This design was run with modified .lib files in place of the original ASAP7 PDK's. Gate delays, capacitances and power were changed (see the excerpt below), so these are not the results of the original ASAP7. The PDK's .lef, .gds and wire RC files are unchanged.

File: src/rtl/spi_slave_seq_pkg.sv
// Register map, state encoding and shared helpers for the spi_slave_seq sequencer.
// Optional interrupt-driven mode is selected with the SPI_SEQ_IRQ_EN macro.
`ifndef SPI_DATA_W
`define SPI_DATA_W 8
`endif
`ifndef SPI_ADDR_W
`define SPI_ADDR_W 3
`endif
`ifndef SPI_READY
`define SPI_READY 3'd1
`endif
`ifndef SPI_RX
`define SPI_RX 3'd2
`endif
`ifndef SPI_TX
`define SPI_TX 3'd3
`endif
`ifndef SPI_INTRRPT_EN
`define SPI_INTRRPT_EN 3'd4
`endif

package spi_slave_seq_pkg;
  localparam int DATA_W     = `SPI_DATA_W;
  localparam int ADDR_W     = `SPI_ADDR_W;
  localparam int DROP_CNT_W = 8;

  localparam logic [ADDR_W-1:0] ADDR_READY   = `SPI_READY;
  localparam logic [ADDR_W-1:0] ADDR_RX      = `SPI_RX;
  localparam logic [ADDR_W-1:0] ADDR_TX      = `SPI_TX;
  localparam logic [ADDR_W-1:0] ADDR_INTR_EN = `SPI_INTRRPT_EN;

  typedef enum logic [2:0] {
    ST_INIT_TX  = 3'd0,
    ST_INIT_IRQ = 3'd1,
    ST_WAIT     = 3'd2,
    ST_POLL     = 3'd3,
    ST_RX       = 3'd4,
    ST_TX       = 3'd5
  } seq_state_e;

  function automatic logic [DROP_CNT_W-1:0] sat_inc(input logic [DROP_CNT_W-1:0] v);
    return (v == {DROP_CNT_W{1'b1}}) ? v : v + DROP_CNT_W'(1);
  endfunction
endpackage

File: src/rtl/spi_seq_fifo.sv
// Synchronous RX FIFO with wrap-bit pointers; a pop in the same cycle frees room for a push when full.
module spi_seq_fifo #(
  parameter int WIDTH      = 8,
  parameter int DEPTH_LOG2 = 2
) (
  input  logic             clk,
  input  logic             rst,
  input  logic             push,
  input  logic [WIDTH-1:0] din,
  input  logic             pop,
  output logic [WIDTH-1:0] dout,
  output logic             full,
  output logic             empty
);
  localparam logic [DEPTH_LOG2:0] PTR_ONE = {{DEPTH_LOG2{1'b0}}, 1'b1};

  logic [WIDTH-1:0]    mem [2**DEPTH_LOG2];
  logic [DEPTH_LOG2:0] wr_ptr;
  logic [DEPTH_LOG2:0] rd_ptr;
  logic                do_push;
  logic                do_pop;

  assign empty   = (wr_ptr == rd_ptr);
  assign full    = (wr_ptr[DEPTH_LOG2] != rd_ptr[DEPTH_LOG2]) &&
                   (wr_ptr[DEPTH_LOG2-1:0] == rd_ptr[DEPTH_LOG2-1:0]);
  assign do_pop  = pop && !empty;
  assign do_push = push && (!full || do_pop);
  assign dout    = mem[rd_ptr[DEPTH_LOG2-1:0]];

  always_ff @(posedge clk) begin
    if (do_push) begin
      mem[wr_ptr[DEPTH_LOG2-1:0]] <= din;
    end
  end

  always_ff @(posedge clk) begin
    if (rst) begin
      wr_ptr <= {(DEPTH_LOG2+1){1'b0}};
      rd_ptr <= {(DEPTH_LOG2+1){1'b0}};
    end else begin
      if (do_push) wr_ptr <= wr_ptr + PTR_ONE;
      if (do_pop)  rd_ptr <= rd_ptr + PTR_ONE;
    end
  end
endmodule

File: src/rtl/spi_slave_seq.sv
// Sequencer driving the SPI slave register bus: reloads TX, detects frames, drains RX into a FIFO.
// Define SPI_SEQ_IRQ_EN to wait on spi_interrupt instead of polling READY.
module spi_slave_seq
  import spi_slave_seq_pkg::*;
#(
  parameter int                RX_DEPTH_LOG2 = 2,
  parameter int                POLL_GAP      = 8,
  parameter logic [DATA_W-1:0] IDLE_WORD     = {DATA_W{1'b0}}
) (
  input  logic                  clk,
  input  logic                  rst,
  input  logic [DATA_W-1:0]     tx_data,
  input  logic                  tx_valid,
  output logic                  tx_ready,
  output logic [DATA_W-1:0]     rx_data,
  output logic                  rx_valid,
  input  logic                  rx_ready,
  output logic [DROP_CNT_W-1:0] drop_cnt,
  output logic [ADDR_W-1:0]     spi_addr,
  output logic                  spi_sel,
  output logic                  spi_read,
  output logic                  spi_write,
  output logic [DATA_W-1:0]     spi_wdata,
  input  logic [DATA_W-1:0]     spi_rdata,
  input  logic                  spi_interrupt
);
  seq_state_e        state;
  seq_state_e        state_nx;
  // Low for the first cycle after reset so the bus is quiet before INIT_TX issues its write.
  logic              armed;
  logic              sel_dec;
  logic              read_dec;
  logic              write_dec;
  logic              take_dec;
  logic [ADDR_W-1:0] addr_dec;
  logic [DATA_W-1:0] wdata_dec;
  logic              rx_push;
  logic              fifo_full;
  logic              fifo_empty;
  logic              wait_done;

`ifdef SPI_SEQ_IRQ_EN
  assign wait_done = spi_interrupt;
`else
  localparam int POLL_W = $clog2(POLL_GAP) + 1;
  logic [POLL_W-1:0] poll_cnt;
  logic              unused_irq;

  assign unused_irq = spi_interrupt;
  assign wait_done  = (poll_cnt == POLL_W'(POLL_GAP - 1));

  always_ff @(posedge clk) begin
    if (rst) begin
      poll_cnt <= {POLL_W{1'b0}};
    end else if (armed && (state == ST_WAIT) && !wait_done) begin
      poll_cnt <= poll_cnt + POLL_W'(1);
    end else begin
      poll_cnt <= {POLL_W{1'b0}};
    end
  end
`endif

  always_ff @(posedge clk) begin
    if (rst) begin
      state <= ST_INIT_TX;
      armed <= 1'b0;
    end else begin
      state <= state_nx;
      armed <= 1'b1;
    end
  end

  always_comb begin
    state_nx = state;
    if (!armed) begin
      state_nx = ST_INIT_TX;
    end else begin
      case (state)
`ifdef SPI_SEQ_IRQ_EN
        ST_INIT_TX:  state_nx = ST_INIT_IRQ;
        ST_WAIT:     state_nx = wait_done ? ST_RX : ST_WAIT;
`else
        ST_INIT_TX:  state_nx = ST_WAIT;
        ST_WAIT:     state_nx = wait_done ? ST_POLL : ST_WAIT;
`endif
        ST_INIT_IRQ: state_nx = ST_WAIT;
        ST_POLL:     state_nx = spi_rdata[0] ? ST_RX : ST_WAIT;
        ST_RX:       state_nx = ST_TX;
        ST_TX:       state_nx = ST_WAIT;
        default:     state_nx = ST_INIT_TX;
      endcase
    end
  end

  always_comb begin
    sel_dec   = 1'b0;
    read_dec  = 1'b0;
    write_dec = 1'b0;
    take_dec  = 1'b0;
    addr_dec  = {ADDR_W{1'b0}};
    wdata_dec = {DATA_W{1'b0}};
    case (state)
      ST_INIT_TX, ST_TX: begin
        sel_dec   = 1'b1;
        write_dec = 1'b1;
        addr_dec  = ADDR_TX;
        wdata_dec = tx_valid ? tx_data : IDLE_WORD;
        take_dec  = tx_valid;
      end
`ifdef SPI_SEQ_IRQ_EN
      ST_INIT_IRQ: begin
        sel_dec   = 1'b1;
        write_dec = 1'b1;
        addr_dec  = ADDR_INTR_EN;
        wdata_dec = DATA_W'(1);
      end
`endif
      ST_POLL: begin
        sel_dec  = 1'b1;
        read_dec = 1'b1;
        addr_dec = ADDR_READY;
      end
      ST_RX: begin
        sel_dec  = 1'b1;
        read_dec = 1'b1;
        addr_dec = ADDR_RX;
      end
      default: begin
        sel_dec = 1'b0;
      end
    endcase
  end

  assign spi_sel   = armed & sel_dec;
  assign spi_read  = armed & read_dec;
  assign spi_write = armed & write_dec;
  assign tx_ready  = armed & take_dec;
  assign spi_addr  = armed ? addr_dec  : {ADDR_W{1'b0}};
  assign spi_wdata = armed ? wdata_dec : {DATA_W{1'b0}};

  // The RX read word is captured on the same edge that ends the access.
  assign rx_push  = armed && (state == ST_RX);
  assign rx_valid = !fifo_empty;

  spi_seq_fifo #(
    .WIDTH      (DATA_W),
    .DEPTH_LOG2 (RX_DEPTH_LOG2)
  ) u_fifo (
    .clk   (clk),
    .rst   (rst),
    .push  (rx_push),
    .din   (spi_rdata),
    .pop   (rx_ready),
    .dout  (rx_data),
    .full  (fifo_full),
    .empty (fifo_empty)
  );

  always_ff @(posedge clk) begin
    if (rst) begin
      drop_cnt <= {DROP_CNT_W{1'b0}};
    end else if (rx_push && fifo_full && !(rx_ready && !fifo_empty)) begin
      drop_cnt <= sat_inc(drop_cnt);
    end else begin
      drop_cnt <= drop_cnt;
    end
  end
endmodule

File: config.mk
export PLATFORM = asap7
export DESIGN_NAME = spi_slave_seq
export DESIGN_NICKNAME = d
export VERILOG_FILES = /design/src/rtl/spi_slave_seq_pkg.sv /design/src/rtl/spi_seq_fifo.sv /design/src/rtl/spi_slave_seq.sv
export SDC_FILE = /design/constraint.sdc
export NUM_CORES = 1
export LEC_CHECK = 0
export BUFFER_PORTS_ARGS = -buffer_cell BUFx4_ASAP7_75t_R
export CORE_MARGIN = 1
export CORE_UTILIZATION = 45
export CORNER = TC
export CTS_CLUSTER_DIAMETER = 10
export CTS_CLUSTER_SIZE = 25
export DETAILED_ROUTE_END_ITERATION = 6
export PLACE_DENSITY = 0.71
export SETUP_SLACK_MARGIN = 10.0
export SYNTH_ARGS = -nofsm -noshare
export SYNTH_HDL_FRONTEND = slang
export SYNTH_SLANG_ARGS = --single-unit
export TC_NLDM_LIB_FILES = /design/modified/asap7sc7p5t_AO_RVT_TT_nldm_211120.lib /design/modified/asap7sc7p5t_INVBUF_RVT_TT_nldm_220122.lib /design/modified/asap7sc7p5t_OA_RVT_TT_nldm_211120.lib /design/modified/asap7sc7p5t_SIMPLE_RVT_TT_nldm_211120.lib /design/modified/asap7sc7p5t_SEQ_RVT_TT_nldm_220123.lib
File: constraint.sdc
# times in ps, capacitances in fF
create_clock -name clk -period 400 [get_ports clk]
set_input_delay 80 -clock clk [delete_from_list [all_inputs] [get_ports clk]]
set_output_delay 80 -clock clk [all_outputs]
set_load 10 [all_outputs]
File: asap7_excerpts/config.mk
# Some lines of asap7/config.mk
# A value set with ?= is a default, which the design's own settings replace.
export DONT_USE_CELLS          = *x1p*_ASAP7* *xp*_ASAP7*
export DONT_USE_CELLS          += SDF* ICG*
export IO_PLACER_H             ?= M4
export IO_PLACER_V             ?= M5
export PLACE_DENSITY ?= 0.60
export MIN_ROUTING_LAYER       ?= M2
export MIN_CLK_ROUTING_LAYER   ?= M4
export MAX_ROUTING_LAYER       ?= M7
File: asap7_excerpts/tech.lef
# Some lines of asap7/lef/asap7_tech_1x_201209.lef
LAYER M2
  TYPE ROUTING ;
  DIRECTION HORIZONTAL ;
  WIDTH 0.018 ;
  PITCH 0.045 0.036 ;
END M2
LAYER M3
  TYPE ROUTING ;
  DIRECTION VERTICAL ;
  PITCH 0.036 ;
  WIDTH 0.018 ;
END M3
LAYER M4
  TYPE ROUTING ;
  DIRECTION HORIZONTAL ;
  PITCH 0.048 ;
  WIDTH 0.024 ;
END M4
LAYER M5
  TYPE ROUTING ;
  DIRECTION VERTICAL ;
  PITCH 0.048 ;
  WIDTH 0.024 ;
END M5
LAYER M6
  TYPE ROUTING ;
  DIRECTION HORIZONTAL ;
  PITCH 0.064 ;
  WIDTH 0.032 ;
END M6
LAYER M7
  TYPE ROUTING ;
  DIRECTION VERTICAL ;
  PITCH 0.064 ;
  WIDTH 0.032 ;
  TYPE ROUTING ;
  DIRECTION VERTICAL ;
END M7
# Some lines of asap7/lef/asap7sc7p5t_28_R_1x_220121a.lef
SITE asap7sc7p5t
  CLASS CORE ;
  SIZE 0.054 BY 0.270 ;
END asap7sc7p5t
File: asap7_excerpts/setRC.tcl
# Some lines of asap7/setRC.tcl
# Resistance in kohm and capacitance in fF, per um of wire. Final timing uses extracted values instead.
set_layer_rc -layer M2 -resistance 4.62311E-02 -capacitance 1.84542E-01
set_layer_rc -layer M3 -resistance 3.63251E-02 -capacitance 1.53955E-01
set_layer_rc -layer M4 -resistance 2.03083E-02 -capacitance 1.89434E-01
set_layer_rc -layer M5 -resistance 1.93005E-02 -capacitance 1.71593E-01
set_layer_rc -layer M6 -resistance 1.18619E-02 -capacitance 1.76146E-01
set_layer_rc -layer M7 -resistance 1.25311E-02 -capacitance 1.47030E-01
set_wire_rc -signal -resistance 3.23151E-02 -capacitance 1.73323E-01
set_wire_rc -clock -resistance 5.13971E-02 -capacitance 1.44549E-01
File: asap7_excerpts/modified/cells.lib
/* Modified .lib (not the original ASAP7 values) */
/* Excerpt of the modified library that the flow read. It holds, for a selection of cell families,
   the type with the most instances after synthesis (run 1). Some cells of the worst setup path
   after synthesis (run 1) are included. Delay tables are given for some arcs of that path, cut to
   the rows and columns near its slews and loads. Of an arc's conditions, only those that set its
   delay on the path are kept. Further tables are examples, with their first few index points only.
   Units and nominal conditions, the same in each file, are given once. Everything else is left out.
   */
/* /design/modified/asap7sc7p5t_AO_RVT_TT_nldm_211120.lib (modified) */
library (asap7sc7p5t_AO_RVT_TT_nldm_211120) {
  delay_model : table_lookup;
  capacitive_load_unit (1,ff);
  leakage_power_unit : "1pW";
  time_unit : "1ps";
  voltage_unit : "1V";
  nom_voltage : 0.7;
  lu_table_template (delay_template_7x7_x1) {
    variable_1 : input_net_transition;
    variable_2 : total_output_net_capacitance;
  }
  power_lut_template (power_template_7x7_x1) {
    variable_1 : input_transition_time;
    variable_2 : total_output_net_capacitance;
  }
  cell (AO21x1_ASAP7_75t_R) {
    area : 0.08748;
    leakage_power () {
      value : 128.613;
    }
    pin (Y) {
      direction : output;
      function : "(A1 * A2) + (B)";
      timing () {
        related_pin : "A1";
        timing_sense : positive_unate;
        timing_type : combinational;
        cell_rise (delay_template_7x7_x1) {
          index_1 ("5, 10, 20");
          index_2 ("0.72, 1.44");
          values ( \
            "11.7799, 14.092", \
            "12.5627, 14.8737", \
            "14.0005, 16.3139" \
          );
        }
      }
      internal_power () {
        related_pin : "B";
        when : "(!A1 * !A2)";
        rise_power (power_template_7x7_x1) {
          index_1 ("5, 10");
          index_2 ("0.72, 1.44, 2.88");
          values ( \
            "0.105115, 0.109331, 0.112783", \
            "0.100788, 0.104766, 0.108345" \
          );
        }
      }
    }
    pin (A1) {
      direction : input;
      capacitance : 0.45594;
    }
    pin (A2) {
      direction : input;
      capacitance : 0.467416;
    }
    pin (B) {
      direction : input;
      capacitance : 0.468004;
    }
  }
}
/* /design/modified/asap7sc7p5t_INVBUF_RVT_TT_nldm_220122.lib (modified) */
library (asap7sc7p5t_INVBUF_RVT_TT_nldm_211120) {
  lu_table_template (delay_template_7x7_x1) {
    variable_1 : input_net_transition;
    variable_2 : total_output_net_capacitance;
  }
  cell (BUFx2_ASAP7_75t_R) {
    area : 0.0729;
    leakage_power () {
      value : 76.3986;
    }
    pin (Y) {
      direction : output;
      function : "A";
      timing () {
        related_pin : "A";
        timing_sense : positive_unate;
        timing_type : combinational;
        cell_rise (delay_template_7x7_x1) {
          index_1 ("10, 20");
          index_2 ("11.52, 23.04");
          values ( \
            "26.3263, 41.394", \
            "28.4063, 43.5052" \
          );
        }
        cell_fall (delay_template_7x7_x1) {
          index_1 ("5, 10, 20");
          index_2 ("2.88, 5.76");
          values ( \
            "14.2017, 17.6751", \
            "15.3283, 18.8021", \
            "17.7006, 21.1302" \
          );
        }
      }
    }
    pin (A) {
      direction : input;
      capacitance : 0.427423;
    }
  }
  cell (INVx1_ASAP7_75t_R) {
    area : 0.04374;
    leakage_power () {
      value : 46.0429;
    }
    pin (Y) {
      direction : output;
      function : "!A";
      timing () {
        related_pin : "A";
        timing_sense : negative_unate;
        timing_type : combinational;
        cell_rise (delay_template_7x7_x1) {
          index_1 ("5, 10, 20");
          index_2 ("0.72, 1.44");
          values ( \
            "4.28243, 6.10158", \
            "5.3936, 7.20186", \
            "7.18778, 9.46653" \
          );
        }
      }
    }
    pin (A) {
      direction : input;
      capacitance : 0.471145;
    }
  }
}
/* /design/modified/asap7sc7p5t_OA_RVT_TT_nldm_211120.lib (modified) */
library (asap7sc7p5t_OA_RVT_TT_nldm_211120) {
  lu_table_template (delay_template_7x7_x1) {
    variable_1 : input_net_transition;
    variable_2 : total_output_net_capacitance;
  }
  cell (OA211x2_ASAP7_75t_R) {
    area : 0.11664;
    leakage_power () {
      value : 171.122;
    }
    pin (Y) {
      direction : output;
      function : "(A1 * B * C) + (A2 * B * C)";
      timing () {
        related_pin : "A1";
        timing_sense : positive_unate;
        timing_type : combinational;
        cell_rise (delay_template_7x7_x1) {
          index_1 ("5, 10");
          index_2 ("1.44, 2.88");
          values ( \
            "15.1085, 17.513", \
            "15.9178, 18.3252" \
          );
        }
      }
    }
    pin (A1) {
      direction : input;
      capacitance : 0.439283;
    }
    pin (A2) {
      direction : input;
      capacitance : 0.465217;
    }
    pin (B) {
      direction : input;
      capacitance : 0.354431;
    }
    pin (C) {
      direction : input;
      capacitance : 0.364009;
    }
  }
}
/* /design/modified/asap7sc7p5t_SIMPLE_RVT_TT_nldm_211120.lib (modified) */
library (asap7sc7p5t_SIMPLE_RVT_TT_nldm_211120) {
  lu_table_template (delay_template_7x7_x1) {
    variable_1 : input_net_transition;
    variable_2 : total_output_net_capacitance;
  }
  power_lut_template (power_template_7x7_x1) {
    variable_1 : input_transition_time;
    variable_2 : total_output_net_capacitance;
  }
  cell (AND3x1_ASAP7_75t_R) {
    area : 0.08748;
    leakage_power () {
      value : 59.4484;
    }
    pin (Y) {
      direction : output;
      function : "(A * B * C)";
      timing () {
        related_pin : "C";
        timing_sense : positive_unate;
        timing_type : combinational;
        cell_rise (delay_template_7x7_x1) {
          index_1 ("5, 10, 20, 40, 80, 160");
          index_2 ("0.72, 1.44, 2.88, 5.76, 11.52, 23.04");
          values ( \
            "14.447, 16.7712, 20.7821, 28.1009, 42.2775, 70.4407", \
            "15.0563, 17.3766, 21.3824, 28.7073, 42.8858, 71.0582", \
            "16.1422, 18.4563, 22.4526, 29.7735, 43.9486, 72.1178", \
            "17.9414, 20.3123, 24.3685, 31.7249, 45.9159, 74.0832", \
            "20.697, 23.1176, 27.2493, 34.7556, 48.9938, 77.1795", \
            "24.6004, 27.1476, 31.3872, 38.907, 53.2219, 81.5288" \
          );
        }
      }
      internal_power () {
        related_pin : "C";
        rise_power (power_template_7x7_x1) {
          index_1 ("5, 10, 20");
          index_2 ("0.72, 1.44, 2.88");
          values ( \
            "0.105765, 0.110378, 0.115337", \
            "0.102287, 0.106689, 0.111678", \
            "0.0971594, 0.101153, 0.103631" \
          );
        }
      }
    }
    pin (A) {
      direction : input;
      capacitance : 0.619243;
    }
    pin (B) {
      direction : input;
      capacitance : 0.580666;
    }
    pin (C) {
      direction : input;
      capacitance : 0.579904;
    }
  }
  cell (NAND2x1_ASAP7_75t_R) {
    area : 0.08748;
    leakage_power () {
      value : 86.6737;
    }
    pin (Y) {
      direction : output;
      function : "(!A) + (!B)";
      timing () {
        related_pin : "A";
        timing_sense : negative_unate;
        timing_type : combinational;
        cell_rise (delay_template_7x7_x1) {
          index_1 ("5, 10, 20");
          index_2 ("0.72, 1.44");
          values ( \
            "6.4338, 8.27161", \
            "7.49735, 9.39548", \
            "9.76543, 11.6278" \
          );
        }
      }
    }
    pin (A) {
      direction : input;
      capacitance : 0.940674;
    }
    pin (B) {
      direction : input;
      capacitance : 0.940814;
    }
  }
  cell (NOR2x1_ASAP7_75t_R) {
    area : 0.08748;
    leakage_power () {
      value : 80.4215;
    }
    pin (Y) {
      direction : output;
      function : "(!A * !B)";
      timing () {
        related_pin : "A";
        timing_sense : negative_unate;
        timing_type : combinational;
        cell_rise (delay_template_7x7_x1) {
          index_1 ("5, 10, 20");
          index_2 ("0.72, 1.44, 2.88");
          values ( \
            "5.98252, 7.79102, 11.3538", \
            "6.95173, 8.77451, 12.3558", \
            "8.49057, 10.5189, 14.1194" \
          );
        }
      }
    }
    pin (A) {
      direction : input;
      capacitance : 0.841142;
    }
    pin (B) {
      direction : input;
      capacitance : 0.854431;
    }
  }
  cell (OR4x1_ASAP7_75t_R) {
    area : 0.10206;
    leakage_power () {
      value : 74.6146;
    }
    pin (Y) {
      direction : output;
      function : "(A) + (B) + (C) + (D)";
      timing () {
        related_pin : "A";
        timing_sense : positive_unate;
        timing_type : combinational;
        cell_rise (delay_template_7x7_x1) {
          index_1 ("5, 10, 20");
          index_2 ("0.72, 1.44, 2.88");
          values ( \
            "8.90769, 10.9311, 14.7742", \
            "10.0263, 12.0401, 15.8869", \
            "11.9502, 13.9651, 17.8169" \
          );
        }
      }
    }
    pin (A) {
      direction : input;
      capacitance : 0.506749;
    }
    pin (B) {
      direction : input;
      capacitance : 0.469077;
    }
    pin (C) {
      direction : input;
      capacitance : 0.46561;
    }
    pin (D) {
      direction : input;
      capacitance : 0.482147;
    }
  }
  cell (TIELOx1_ASAP7_75t_R) {
    area : 0.04374;
    leakage_power () {
      value : 1.60592;
    }
    pin (L) {
      direction : output;
      function : "0";
    }
  }
  cell (XNOR2x2_ASAP7_75t_R) {
    area : 0.16038;
    leakage_power () {
      value : 122.999;
    }
    pin (Y) {
      direction : output;
      function : "(A * B) + (!A * !B)";
      timing () {
        related_pin : "A";
        timing_sense : negative_unate;
        timing_type : combinational;
        when : "!B";
        cell_rise (delay_template_7x7_x1) {
          index_1 ("10, 20");
          index_2 ("1.44, 2.88, 5.76");
          values ( \
            "14.8352, 16.4567, 19.4069", \
            "16.0768, 17.6966, 20.6424" \
          );
        }
      }
    }
    pin (A) {
      direction : input;
      capacitance : 0.84621;
    }
    pin (B) {
      direction : input;
      capacitance : 0.818103;
    }
  }
}
/* /design/modified/asap7sc7p5t_SEQ_RVT_TT_nldm_220123.lib (modified) */
library (asap7sc7p5t_SEQ_RVT_TT_nldm_220123) {
  lu_table_template (delay_template_7x7) {
    variable_1 : input_net_transition;
    variable_2 : total_output_net_capacitance;
  }
  power_lut_template (passive_power_template_7x1) {
    variable_1 : input_transition_time;
  }
  cell (DFFHQNx1_ASAP7_75t_R) {
    area : 0.2916;
    leakage_power () {
      value : 126.355;
    }
    pin (QN) {
      direction : output;
      function : "IQN";
      timing () {
        related_pin : "CLK";
        timing_sense : non_unate;
        timing_type : rising_edge;
        cell_fall (delay_template_7x7) {
          index_1 ("5, 10");
          index_2 ("0.72, 1.44, 2.88");
          values ( \
            "24.5141, 27.3397, 31.8302", \
            "25.4531, 28.2779, 32.7689" \
          );
        }
      }
    }
    pin (CLK) {
      direction : input;
      capacitance : 0.43201;
      internal_power () {
        when : "(!D * !QN)";
        fall_power (passive_power_template_7x1) {
          index_1 ("5, 10, 20");
          values ( \
            "0.625482, 0.621741, 0.615312" \
          );
        }
      }
    }
    pin (D) {
      direction : input;
      capacitance : 0.508528;
    }
    ff (IQN,IQNN) {
      clocked_on : "CLK";
      next_state : "!D";
    }
  }
}
(results with the modified .lib)
# Word-level counts from Yosys, hierarchy flattened
# Memory sizes are Yosys's and may differ from the RTL's. A register that Yosys moved wholly into a read port is not among the register bits.
# Cells that the tools add are included.
[word_totals]
register_bits = 22
memories = 1
ram_bits = 32
word_cells = 66
[mem_list]
columns = ["name", "words", "width", "read_ports", "rd_clocked_by_memory_dff", "write_ports", "line_no", "source"]
rows = [
  ["u_fifo.mem", 4, 8, 1, 1, 1, "spi_seq_fifo.sv:17", "logic [WIDTH-1:0] mem [2**DEPTH_LOG2];"],
]
[op_classes]
bitwise_logic = 7
n_eq_ne = 10
n_addsub = 4
reduce_logical = 21
n_mux = 17
[op_table]
columns = ["op", "count"]
rows = [
  ["8-bit two-way mux", 3],
  ["3-bit one-hot mux with 4 select lines", 1],
  ["8-bit by 1-bit adder with 8-bit output (second input constant)", 1],
  ["8-bit == test (second input constant)", 1],
  ["1-bit logical AND", 8],
  ["1-bit two-way mux", 8],
  ["2-bit OR reduction", 4],
  ["3-bit by 1-bit adder with 3-bit output (second input constant)", 2],
  ["3-bit by 2-bit == test with 1-bit output (second input constant)", 2],
  ["3-bit == test (second input constant)", 2],
  ["3-bit two-way mux", 2],
  ["2-bit one-hot mux with 3 select lines", 1],
  ["4-bit by 1-bit adder with 4-bit output (second input constant)", 1],
  ["1-bit AND", 4],
  ["4-bit by 3-bit == test with 1-bit output (second input constant)", 1],
  ["1-bit zero test", 4],
  ["2-bit two-way mux", 2],
  ["4-bit OR reduction", 1],
  ["3-bit by 1-bit == test with 1-bit output (second input constant)", 1],
  ["3-bit == test", 1],
  ["3-bit zero test", 1],
  ["1-bit NOT", 3],
  ["3-bit OR reduction", 1],
  ["2-bit == test", 1],
  ["3 further kinds", 3],
]

# Longest topological paths before layout
# Gate-level depths: netlist (run 1).
[depth]
depth_word = 7
ltp_mapped = 7
depth_no_buf = 4

# Cells and area by module
# From an unflattened synthesis (run 1), not the netlist that was laid out.
[unflattened]
cells_unflattened = 348
hier_area_um2 = 41.378
[by_module_without_submodules]
columns = ["mod", "cells_per_inst", "seq_area_each_um2", "area_each_um2", "n_inst"]
rows = [
  ["spi_seq_fifo", 237, 11.664, 28.314, 1],
  ["spi_slave_seq", 111, 4.666, 13.064, 1],
]

# Worst setup path before layout (run 1)
# OpenSTA, ideal clock, no wires.
[synth_timing]
path_kind = "register to output"
start = "register state[0]"
end = "output spi_wdata[0]"
path_slack_ps = 169.5
stages_incl_launch_ff = 6
required_ps = 320.0
t_arrival_ps = 150.5
cell_sequence = "DFFHQNx1 -> BUFx2 -> XNOR2x2 -> AND3x1 -> BUFx2 -> AND3x1"
[synth_between]
elab_chain_cells = 4
elab_cells_between_ends = 5
classes_between = "1 x eq/ne; 2 x mux; 2 x reduce/logical"
[synth_rtl]
columns = ["element", "line_no", "source"]
rows = [
  ["from (decl)", "spi_slave_seq.sv:27", "seq_state_e state;"],
  ["from (signal assigned)", "spi_slave_seq.sv:68", "state <= state_nx;"],
  ["3-bit == test / 3-bit zero test (equally long branches)", "spi_slave_seq.sv:102", "case (state)"],
  ["2-bit OR reduction *", "spi_slave_seq.sv:102", ""],
  ["8-bit two-way mux *", "spi_slave_seq.sv:102", ""],
  ["8-bit two-way mux *", "spi_slave_seq.sv:139", "assign spi_wdata = armed ? wdata_dec : {DATA_W{1'b0}};"],
  ["to (decl)", "spi_slave_seq.sv:23", "output logic [DATA_W-1:0] spi_wdata,"],
]
# Mark *: on every way between the ends. The rest lies on a longest branch, timed or not.

# Cells and area after synthesis (run 1), for the excerpt's cell types
[synth_cell_usage]
columns = ["lib_cell", "count", "total_area_um2"]
rows = [
  ["DFFHQNx1", 56, 16.330],
  ["AO21x1", 53, 4.636],
  ["INVx1", 52, 2.274],
  ["AND3x1", 30, 2.624],
  ["BUFx2", 25, 1.822],
  ["NOR2x1", 15, 1.312],
  ["OA211x2", 12, 1.400],
  ["OR4x1", 11, 1.123],
  ["NAND2x1", 10, 0.875],
  ["XNOR2x2", 4, 0.642],
  ["TIELOx1", 1, 0.044],
  ["types not in the excerpt (17)", 89, 10.323],
  ["total", 358, 43.405],
]

# Cell delays on the worst setup path before layout (run 1)
# OpenSTA, ideal clock, no wires.
[synth_launch]
path_kind = "register to output"
launch_clock_arrival_ps = 0.0
[synth_arcs]
columns = ["lib_cell", "pins", "edges", "input_transition_ps", "load_fF", "cell_delay_ps", "t_out_ps"]
rows = [
  ["DFFHQNx1", "CLK to QN", "rise to fall", 0.0, 1.52, 26.7, 26.7],
  ["BUFx2", "A to Y", "fall to fall", 13.8, 5.39, 19.2, 45.9],
  ["XNOR2x2", "A to Y", "fall to rise", 14.8, 0.58, 14.5, 60.4],
  ["AND3x1", "C to Y", "rise to rise", 4.5, 1.27, 16.2, 76.5],
  ["BUFx2", "A to Y", "rise to rise", 10.8, 15.19, 31.3, 107.8],
  ["AND3x1", "C to Y", "rise to rise", 46.0, 10.00, 42.6, 150.5],
]
[synth_capture]
t_arrival_ps = 150.5
required_ps = 320.0
path_slack_ps = 169.5

(results with the modified .lib)
==> out/qor.txt, run 1 <==
Status - finished clean
R2R Path End - u_fifo.mem[3][0]
Routed Antenna Nets - 0
Final #Nets - 407
Worst hold path stage count - 1
Reg-to-reg setup timing slack - 208 ps
Hold_buf cts - 0
Final wirelength - 841 um
Crit-path cells - NOR2x1 > AO21x1 > AO21x1 > BUFx4
Fin. max-slew vios - 0
# fillers - 506
Core Region - 95.00 sq um
# resized after CTS - 0
Crit end category - output port
DRT iter0 DRCs - 133
Slew @ Worst Pin - 132.4 ps
DP Wirelength - 592.9 um
PwrDens - 5883 mW/mm^2
Clock tree buffer depth - 2
Area growth from synthesis to layout - 12.93%
Startpoint types - flop
Yosys warning count - 1
Fin crit period - 274.9 ps
Count of final hold-check violations - 0
HP Class - reg2reg
Area of the die - 139.7 sq um
Max_cap viols - 0
Seq cells post-synth - 56
TritonRoute pass-1 iters - 4
Pleak - 34.94 nW
NetSw - 0.00007238 W
Clock latency on the worst-skew pair - 39 ps
WP data arrival - 195 ps
Inserted Clock Buffers - 5
Most used cell, CP - AO21x1
Port Buffers - 50
RSZ-0062 raised after global routing - false
Clock root buffer - BUFx2
Vias in the first global route - 2984
Global-route usage over all layers - 0.07510
IO Count - 53
Initial Util - 0.4569
Cell depth of the worst flop-to-flop path - 5
Rows - 36
Largest net degree at the start of global routing - 33
Routed WL per cell - 1.832 um
Reg-to-Reg Start - u_fifo.wr_ptr[1]
Post-CTS setup buffers - 0
Worst vdd ir - 0.002058 V
Syn Inst Count - 358
Antenna Cells - 0
Clock Sinks - 56
Worst slew margin relative to its limit - 0.5863
Net count after synthesis - 379
CP required - 320 ps
Synthesized cell area - 43.41 sq um
Crit Path Category - reg2out
FF+latch area - 16.33 sq um
Synth Area per Inst - 0.1212 sq um
Die W - 11.82 um
Max FO, Critical Path - 32
CTS tree - done
CP max stage delay - 84 ps
Via/cell ratio - 6.863
Total gr overflow - 0
Post-route cell area - 49.02 sq um
Flop pwr share - 0.636
Switching Fraction - 0.2510
Internal power - 0.0002160 W
Clock skew - 4.820 ps
Vias after detailed routing - 3150
Fraction of layout cells with a size suffix above 1 - 0.2687
Total Neg Setup Slack - 0 ps
RD Place Congestion - 0.5479
Logic pwr share - 0.121
Fmax - 3.638 GHz
Min-Delay Endpoint - u_fifo.mem[2][0]
Area of the multi-input gates - 22.18 sq um
Clk pwr share - 0.243
Post-synth cell types - 28
Die Span Y - 11.82 um
First-pass GRT wire length - 1.372 mm
Setup violators final - 0
Final period utilization - 0.6873
Clock transition at path regs - 33 ps
Slowest CP cell - DFFHQNx1
DRC violations left - 0
H-tree lvl count - 2
Worst hold start - u_fifo.mem[2][0]
Placed Area - 48.20 sq um
Post-synthesis sequential area ratio - 0.3762
## routing by layer
metal | track usage | up-vias | wire [um]
M1 | - | 1287 | -
M2 | 0.1716 | 1664 | 342
M3 | 0.1485 | 168 | 401
M4 | 0.02821 | 31 | 73
M5 | 0.01928 | 0 | 24
M6 | 0 | 0 | 0
M7 | 0 | - | 0
## cells by family (layout without fill, tap and decap cells)
family,after synthesis,after routing,share of synthesized area
AND/OR/NAND/NOR,126,126,0.2754
AO/OA/AOI/OAI,84,84,0.2059
buffers and inverters,83,112,0.1119
flip-flops,56,56,0.3762
XOR/XNOR,8,8,0.02956
other,1,1,0.001008
## worst max-delay path by stage
stage                        start            to  slack, ps  depth (start not counted)
final                         flop    rx_data[0]        125                          4
after global routing          flop    rx_data[0]        114                          4
after CTS                     flop    rx_data[0]        124                          4
after detailed placement      flop    rx_data[0]        167                          4
after global placement        flop    rx_data[4]        167                          4
after floorplan           state[0]  spi_wdata[0]        170                          5
## worst max-delay path: cells and delay by family, from the launching register on
| family | cells | cell delay, ps |
|---|---|---|
| DFF | 1 | 84 |
| AOI/OAI and AO/OA | 2 | 30 |
| buffers and inverters | 1 | 23 |
| and+or+nand+nor | 1 | 18 |
## final cells by class
cell class,count,area share
repair buffers,52,0.1077
inverters,52,0.04640
well taps,72,0.04283
tie cells,1,0.0008923
clock inverters,3,0.009221
flip-flops and latches,56,0.3331
multi-input cells,218,0.4524
clock buffers,5,0.007436
## synthesized netlist by cell type, drive strengths merged
cell / n / area [sq um]
AND4: 27 / 2.756
TIELO: 1 / 0.04374
AND2: 10 / 0.8748
NAND2: 10 / 0.8748
NOR3: 2 / 0.3208
OR2: 5 / 0.4374
AO31: 4 / 0.9331
OR5: 2 / 0.2333
OAI21: 2 / 0.2333
OA31: 2 / 0.4374
BUF: 31 / 2.581
AO21: 53 / 4.636
AND5: 6 / 0.6998
AND3: 30 / 2.624
OA21: 3 / 0.3062
XNOR2: 4 / 0.6415
OA211: 12 / 1.400
AOI211: 1 / 0.1750
OR4: 11 / 1.123
OR3: 8 / 0.6998
AOI21: 7 / 0.8165
INV: 52 / 2.274
DFFHQN: 56 / 16.33
NOR2: 15 / 1.312
XOR2: 4 / 0.6415
## state kept, by name, summed over array words and instances, names as in the netlist, named ones only
| name | cells |
|---|---|
| drop_cnt | 8 |
| u_fifo.wr_ptr | 3 |
| u_fifo.mem | 32 |
| state | 3 |
| poll_cnt | 4 |
| armed | 1 |
| u_fifo.rd_ptr | 3 |
## through the flow
step           utilization  setup WS (ps)  total power [W]  cells  hold slack (ps)
2_1_floorplan            -          169.5        0.0002138    358            27.05
3_3_place_gp        0.5074          166.9        0.0002265    451            27.93
3_5_place_dp        0.5074          166.8        0.0002266    451            27.98
4_1_cts             0.5160          124.4        0.0002891    459            27.06
5_1_grt             0.5160          114.5        0.0002940    459            28.70
6_report            0.5160          125.1        0.0002884    459            26.87
## power groups by stage
stage | clock network, W | registers (W) | logic [W]
3_3_place_gp | 0 | 0.000192 | 0.0000349
5_1_grt | 0.0000743 | 0.000184 | 0.0000360
4_1_cts | 0.0000704 | 0.000184 | 0.0000351
2_1_floorplan | 0 | 0.000191 | 0.0000227
6_report | 0.0000699 | 0.000184 | 0.0000349
3_5_place_dp | 0 | 0.000192 | 0.0000350
## cells in the final DEF, fill, tap and decap left out, types with 6 or more instances in the layout
cell / Yosys / final
AND5x1: 6 / 6
OR3x1: 8 / 8
BUFx4: 0 / 50
AOI21x1: 7 / 7
AO21x1: 53 / 53
NOR2x1: 15 / 15
OA211x2: 12 / 12
INVx1: 52 / 52
AND3x1: 30 / 30
NAND2x1: 10 / 10
DFFHQNx1: 56 / 56
OR4x1: 11 / 11
AND4x1: 27 / 27
AND2x2: 10 / 10
No activity file was read; power rests on OpenSTA's default activity.
==> inputs of run 2 (changes only) <==
Settings changed: ABC_AREA from default to 1.
Clock period 400 ps to 260 ps, I/O delays scaled along.
(results with the modified .lib)
==> run 2 against run 1 <==
  * Register-to-register slack worse by 130 ps
  * Worst hold slack better by 0.48 ps
  * Cell count up 5.0%
  * Non-clock buffer count is the same
  * Clock skew fell by 0.68 ps
  * Count of clock-buffer cells in the layout did not move
  * Critical path depth increased by 2
  * Via count down 4.3%
  * Flip-flop and latch count unchanged
  * Critical endpoint is now spi_wdata[7]
  * Highest routed layer unchanged
==> out/qor.txt, run 2 <==
Final #Nets - 430
Via/cell ratio - 6.253
Fraction of layout cells with a size suffix above 1 - 0.2585
Switching Fraction - 0.2347
Port Buffers - 50
Pleak - 40.99 nW
Area of the die - 144.8 sq um
Routed Antenna Nets - 0
Inserted Clock Buffers - 5
Fmax - 4.324 GHz
Crit Path Category - reg2out
Clock transition at path regs - 32 ps
Clock latency on the worst-skew pair - 37 ps
Die Span Y - 12.03 um
Max FO, Critical Path - 13
Syn Inst Count - 366
Commonest cells in the netlist - 73 x OAI21x1, 68 x INVx1, 56 x DFFHQNx1, 25 x NAND2x1
Main flop type after synthesis - DFFHQNx1
Routed WL per cell - 1.608 um
Clock Sinks - 56
Post-synthesis sequential area ratio - 0.3604
Area growth from synthesis to layout - 14.74%
Top-count cell post-synth - OAI21x1
Total gr overflow - 0
Die W - 12.03 um
Startpoint types - flop
Logic pwr share - 0.091
Fin. max-slew vios - 0
Worst slew margin relative to its limit - 0.7342
Fin crit period - 231.3 ps
Antenna Cells - 0
Max reg flops - 32
Rows - 36
Hold_buf cts - 0
Most frequent cells in the layout - 73 x OAI21x1, 68 x INVx1, 56 x DFFHQNx1
First-pass GRT wire length - 1.265 mm
Final period utilization - 0.8896
Core Region - 97.10 sq um
Top cell type by total area after synthesis - DFFHQNx1
Most common cell after layout, fill and taps aside - OAI21x1
NetSw - 0.00009777 W
Placed Area - 51.42 sq um
HP Class - reg2reg
Internal power - 0.0003188 W
WL M2 - 319 um
Routed wl M4 - 52 um
Max_cap viols - 0
Clock tree buffer depth - 2
Vias in the first global route - 2815
RD Place Congestion - 0.5145
DRC violations left - 0
Synth Area per Inst - 0.1238 sq um
Total Neg Setup Slack - 0 ps
Synthesized cell area - 45.32 sq um
Flop pwr share - 0.664
M3 Wirelength - 373 um
Net count after synthesis - 387
Post-synth top area share - 0.3604
Vias after detailed routing - 3014
Clock skew - 4.140 ps
IO Count - 53
Clk pwr share - 0.245
Post-CTS setup buffers - 0
Final wirelength - 775 um
Seq cells post-synth - 56
Initial Util - 0.4667
Status - finished clean
Yosys warning count - 1
WP data arrival - 179 ps
Setup violators final - 0
Total power - 0.0004166 W
CP required - 208 ps
TritonRoute pass-1 iters - 4
Post-route cell area - 51.99 sq um
Worst vdd ir - 0.002989 V
DRT iter0 DRCs - 37
Slew @ Worst Pin - 85.04 ps
Count of final hold-check violations - 0
PwrDens - 8013 mW/mm^2
RSZ-0062 raised after global routing - false
Crit end category - output port
Post-synth ARST share - 0
Clock root buffer - BUFx2
H-tree lvl count - 2
Synth area leaders - DFFHQNx1 36%, OAI21x1 19%, INVx1 6.6%
DP Wirelength - 577.1 um
Largest net degree at the start of global routing - 23
# resized after CTS - 0
Post-synth cell types - 26
Global-route usage over all layers - 0.06530
CTS tree - done
run 2: changes by cell type after synthesis, sizes merged, moves of 11 or more:
cell / previous run / this run
BUF: 31 / 16
NAND2: 10 / 31
OR4: 11 / 0
AO21: 53 / 11
OA211: 12 / 1
AND4: 27 / 2
AND3: 30 / 14
OA21: 3 / 18
OAI21: 2 / 73
INV: 52 / 71
AOI21: 7 / 20
run 2: metrics by stage:
step | hold WS (ps) | std cells | setup WS, ps | util
global route | 28.64 | 482 | 18.16 | 0.5354
global placement | 27.41 | 474 | 72.78 | 0.5296
CTS | 27.87 | 482 | 28.97 | 0.5354
floorplan | 26.66 | 366 | 66.70 | -
detailed placement | 28.45 | 474 | 71.89 | 0.5296
finish | 27.35 | 482 | 28.71 | 0.5354
run 2: final timing paths:
check	startpoint	slack (ps)	end	cells past startpoint
worst min register to register	drop_cnt[7]	27	drop_cnt[7]	1
worst min-delay path	drop_cnt[7]	27	drop_cnt[7]	1
worst max register to register	state[1]	82	u_fifo.wr_ptr[0]	6
worst max-delay path	state[0]	29	spi_wdata[7]	6
run 2: layout make-up:
type	count	area (sq um)
multi-input cells	222	24.52
well taps	72	2.100
fillers	507	45.11
repair buffers	52	5.278
clock inverters	3	0.2041
tie cells	1	0.04374
flip-flops and latches	56	16.33
clock buffers	5	0.3645
inverters	71	3.149
run 2: power groups by stage:
stage,sequential [W],combinational (W),clock [W]
floorplan,0.000289,0.0000242,0
global placement,0.000289,0.0000380,0
detailed placement,0.000289,0.0000382,0
CTS,0.000277,0.0000382,0.000103
global route,0.000277,0.0000393,0.000110
finish,0.000277,0.0000381,0.000102
run 2: cells by family after synthesis:
family          after synthesis  synth area share
buf+inv                      87           0.09749
simple gates                 87            0.1947
other cells                   1         0.0009653
compound gates              123            0.3037
flops                        56            0.3604
xor+xnor                     12           0.04279
run 2: critical path: stages (launching register included):
cell	delay [ps]
DFFHQNx1	35
INVx1	13
NAND2x1	9
NAND2x1	7
AND3x1	34
AND3x1	20
BUFx4	22
run 2: layer usage:
metal	up-vias	share of wire	GRT usage
M1	1247	-	-
M5	0	0.039	0.01852
M7	-	0	0
M2	1610	0.41	0.1499
M6	0	0	0
M3	115	0.48	0.1293
M4	42	0.067	0.02064
==> inputs of run 3 (changes only) <==
Settings changed: CTS_BUF_LIST from default to BUFx8_ASAP7_75t_R.
(results with the modified .lib)
==> run 3 against run 2 <==
  * Fmax rose by 2.7%
  * Flip-flop and latch count did not move
  * Largest power group unchanged
  * Clock power rose by 52%
  * Critical path type unchanged
  * Utilization rose by 0.53 points
  * Sequential share of layout area fell by 0.31 points
  * Combinational power barely moved
  * Setup slack improved by 6.1 ps
  * Cell count did not move
  * Clock skew fell by 1.5 ps
==> out/qor.txt, run 3 (synthesis gave the netlist of run 2 again) <==
Placed cell count - 474
Post-route cell area - 52.50 sq um
Placed Area - 51.42 sq um
RSZ-0062 raised after global routing - false
Slew @ Worst Pin - 84.99 ps
Pleak - 41.47 nW
Total gr overflow - 0
# resized after CTS - 0
Routed WL per cell - 1.604 um
PwrDens - 9034 mW/mm^2
Inserted Clock Buffers - 5
Clock root buffer - BUFx8
Clock Sinks - 56
Vias after detailed routing - 3012
Fin. max-slew vios - 0
CP required - 208 ps
Worst vdd ir - 0.004310 V
Status - finished clean
Global-route usage over all layers - 0.06515
Max_cap viols - 0
Startpoint types - flop
Antenna Cells - 0
Max FO, Critical Path - 13
Die Span Y - 12.03 um
First-pass GRT wire length - 1.266 mm
Max reg flops - 32
Core Region - 97.10 sq um
Area of the die - 144.8 sq um
RD Place Congestion - 0.5145
Die W - 12.03 um
CTS tree - done
TritonRoute pass-1 iters - 4
Routed Antenna Nets - 0
Largest net degree at the start of global routing - 23
Port Buffers - 50
Count of final hold-check violations - 0
Clock tree buffer depth - 2
Final wirelength - 773 um
Fin crit period - 225.2 ps
DRC violations left - 0
Rows - 36
Crit Path Category - reg2out
Clock skew - 2.675 ps
Total Neg Setup Slack - 0 ps
Post-CTS setup buffers - 0
HP Class - reg2reg
Worst slew margin relative to its limit - 0.7344
IO Count - 53
WP data arrival - 173 ps
Clock latency on the worst-skew pair - 32 ps
Most frequent cells in the layout - 73 x OAI21x1, 68 x INVx1, 56 x DFFHQNx1
Crit end category - output port
Non-Filler Instances - 482
Fraction of layout cells with a size suffix above 1 - 0.2585
Final #Nets - 430
Via/cell ratio - 6.249
Most common cell after layout, fill and taps aside - OAI21x1
H-tree lvl count - 2
Hold_buf cts - 0
Initial Util - 0.4667
Final period utilization - 0.8660
Setup violators final - 0
Area growth from synthesis to layout - 15.86%
Fmax - 4.441 GHz
DRT iter0 DRCs - 32
DP Wirelength - 577.1 um
Vias in the first global route - 2811
Clock transition at path regs - 14 ps
-- run 3: stage by stage --
stage	power (W)	utilization	hold slack (ps)	setup WS, ps
2_1_floorplan	0.0003131	-	26.66	66.70
3_3_place_gp	0.0003270	0.5296	27.41	72.78
3_5_place_dp	0.0003272	0.5296	28.45	71.89
4_1_cts	0.0004762	0.5407	28.49	37.37
5_1_grt	0.0004837	0.5407	29.29	28.31
6_report	0.0004743	0.5407	27.98	34.85
-- run 3: area by class of cell --
class	count	area, sq um
Clock buffer	5	0.8748
Clock inverter	3	0.2041
Fill cell	504	44.60
Inverter	71	3.149
Multi-Input combinational cell	222	24.52
Sequential cell	56	16.33
Tap cell	72	2.100
Tie cell	1	0.04374
Timing Repair Buffer	52	5.278
-- run 3: worst paths after layout --
| path | start | to | slack (ps) | cells after the start |
|---|---|---|---|---|
| worst max-delay path | state[2] | spi_wdata[7] | 35 | 5 |
| worst min register to register | drop_cnt[7] | drop_cnt[7] | 28 | 1 |
| worst max register to register | u_fifo.rd_ptr[2] | u_fifo.wr_ptr[0] | 85 | 7 |
| worst min-delay path | drop_cnt[7] | drop_cnt[7] | 28 | 1 |
-- run 3: metal layers --
layer | track usage | part of all wire | wire length (um)
M3 | 0.1293 | 0.48 | 372
M6 | 0 | 0 | 0
M7 | 0 | 0 | 0
M2 | 0.1506 | 0.41 | 318
M5 | 0.01599 | 0.035 | 27
M4 | 0.02145 | 0.069 | 53
-- run 3: power by group --
part / internal, W / switching (W)
Combinational: 0.0000157 / 0.0000223
Sequential: 0.000280 / 0.000000781
Clock: 0.0000783 / 0.0000767
Total: 0.000374 / 0.0000998
-- run 3: worst max-delay path, stage by stage, from the launching register on --
cell and delay, ps:
DFFHQNx1 41, INVx1 12, NAND2x1 9, AND3x1 34
AND3x1 20, BUFx4 22
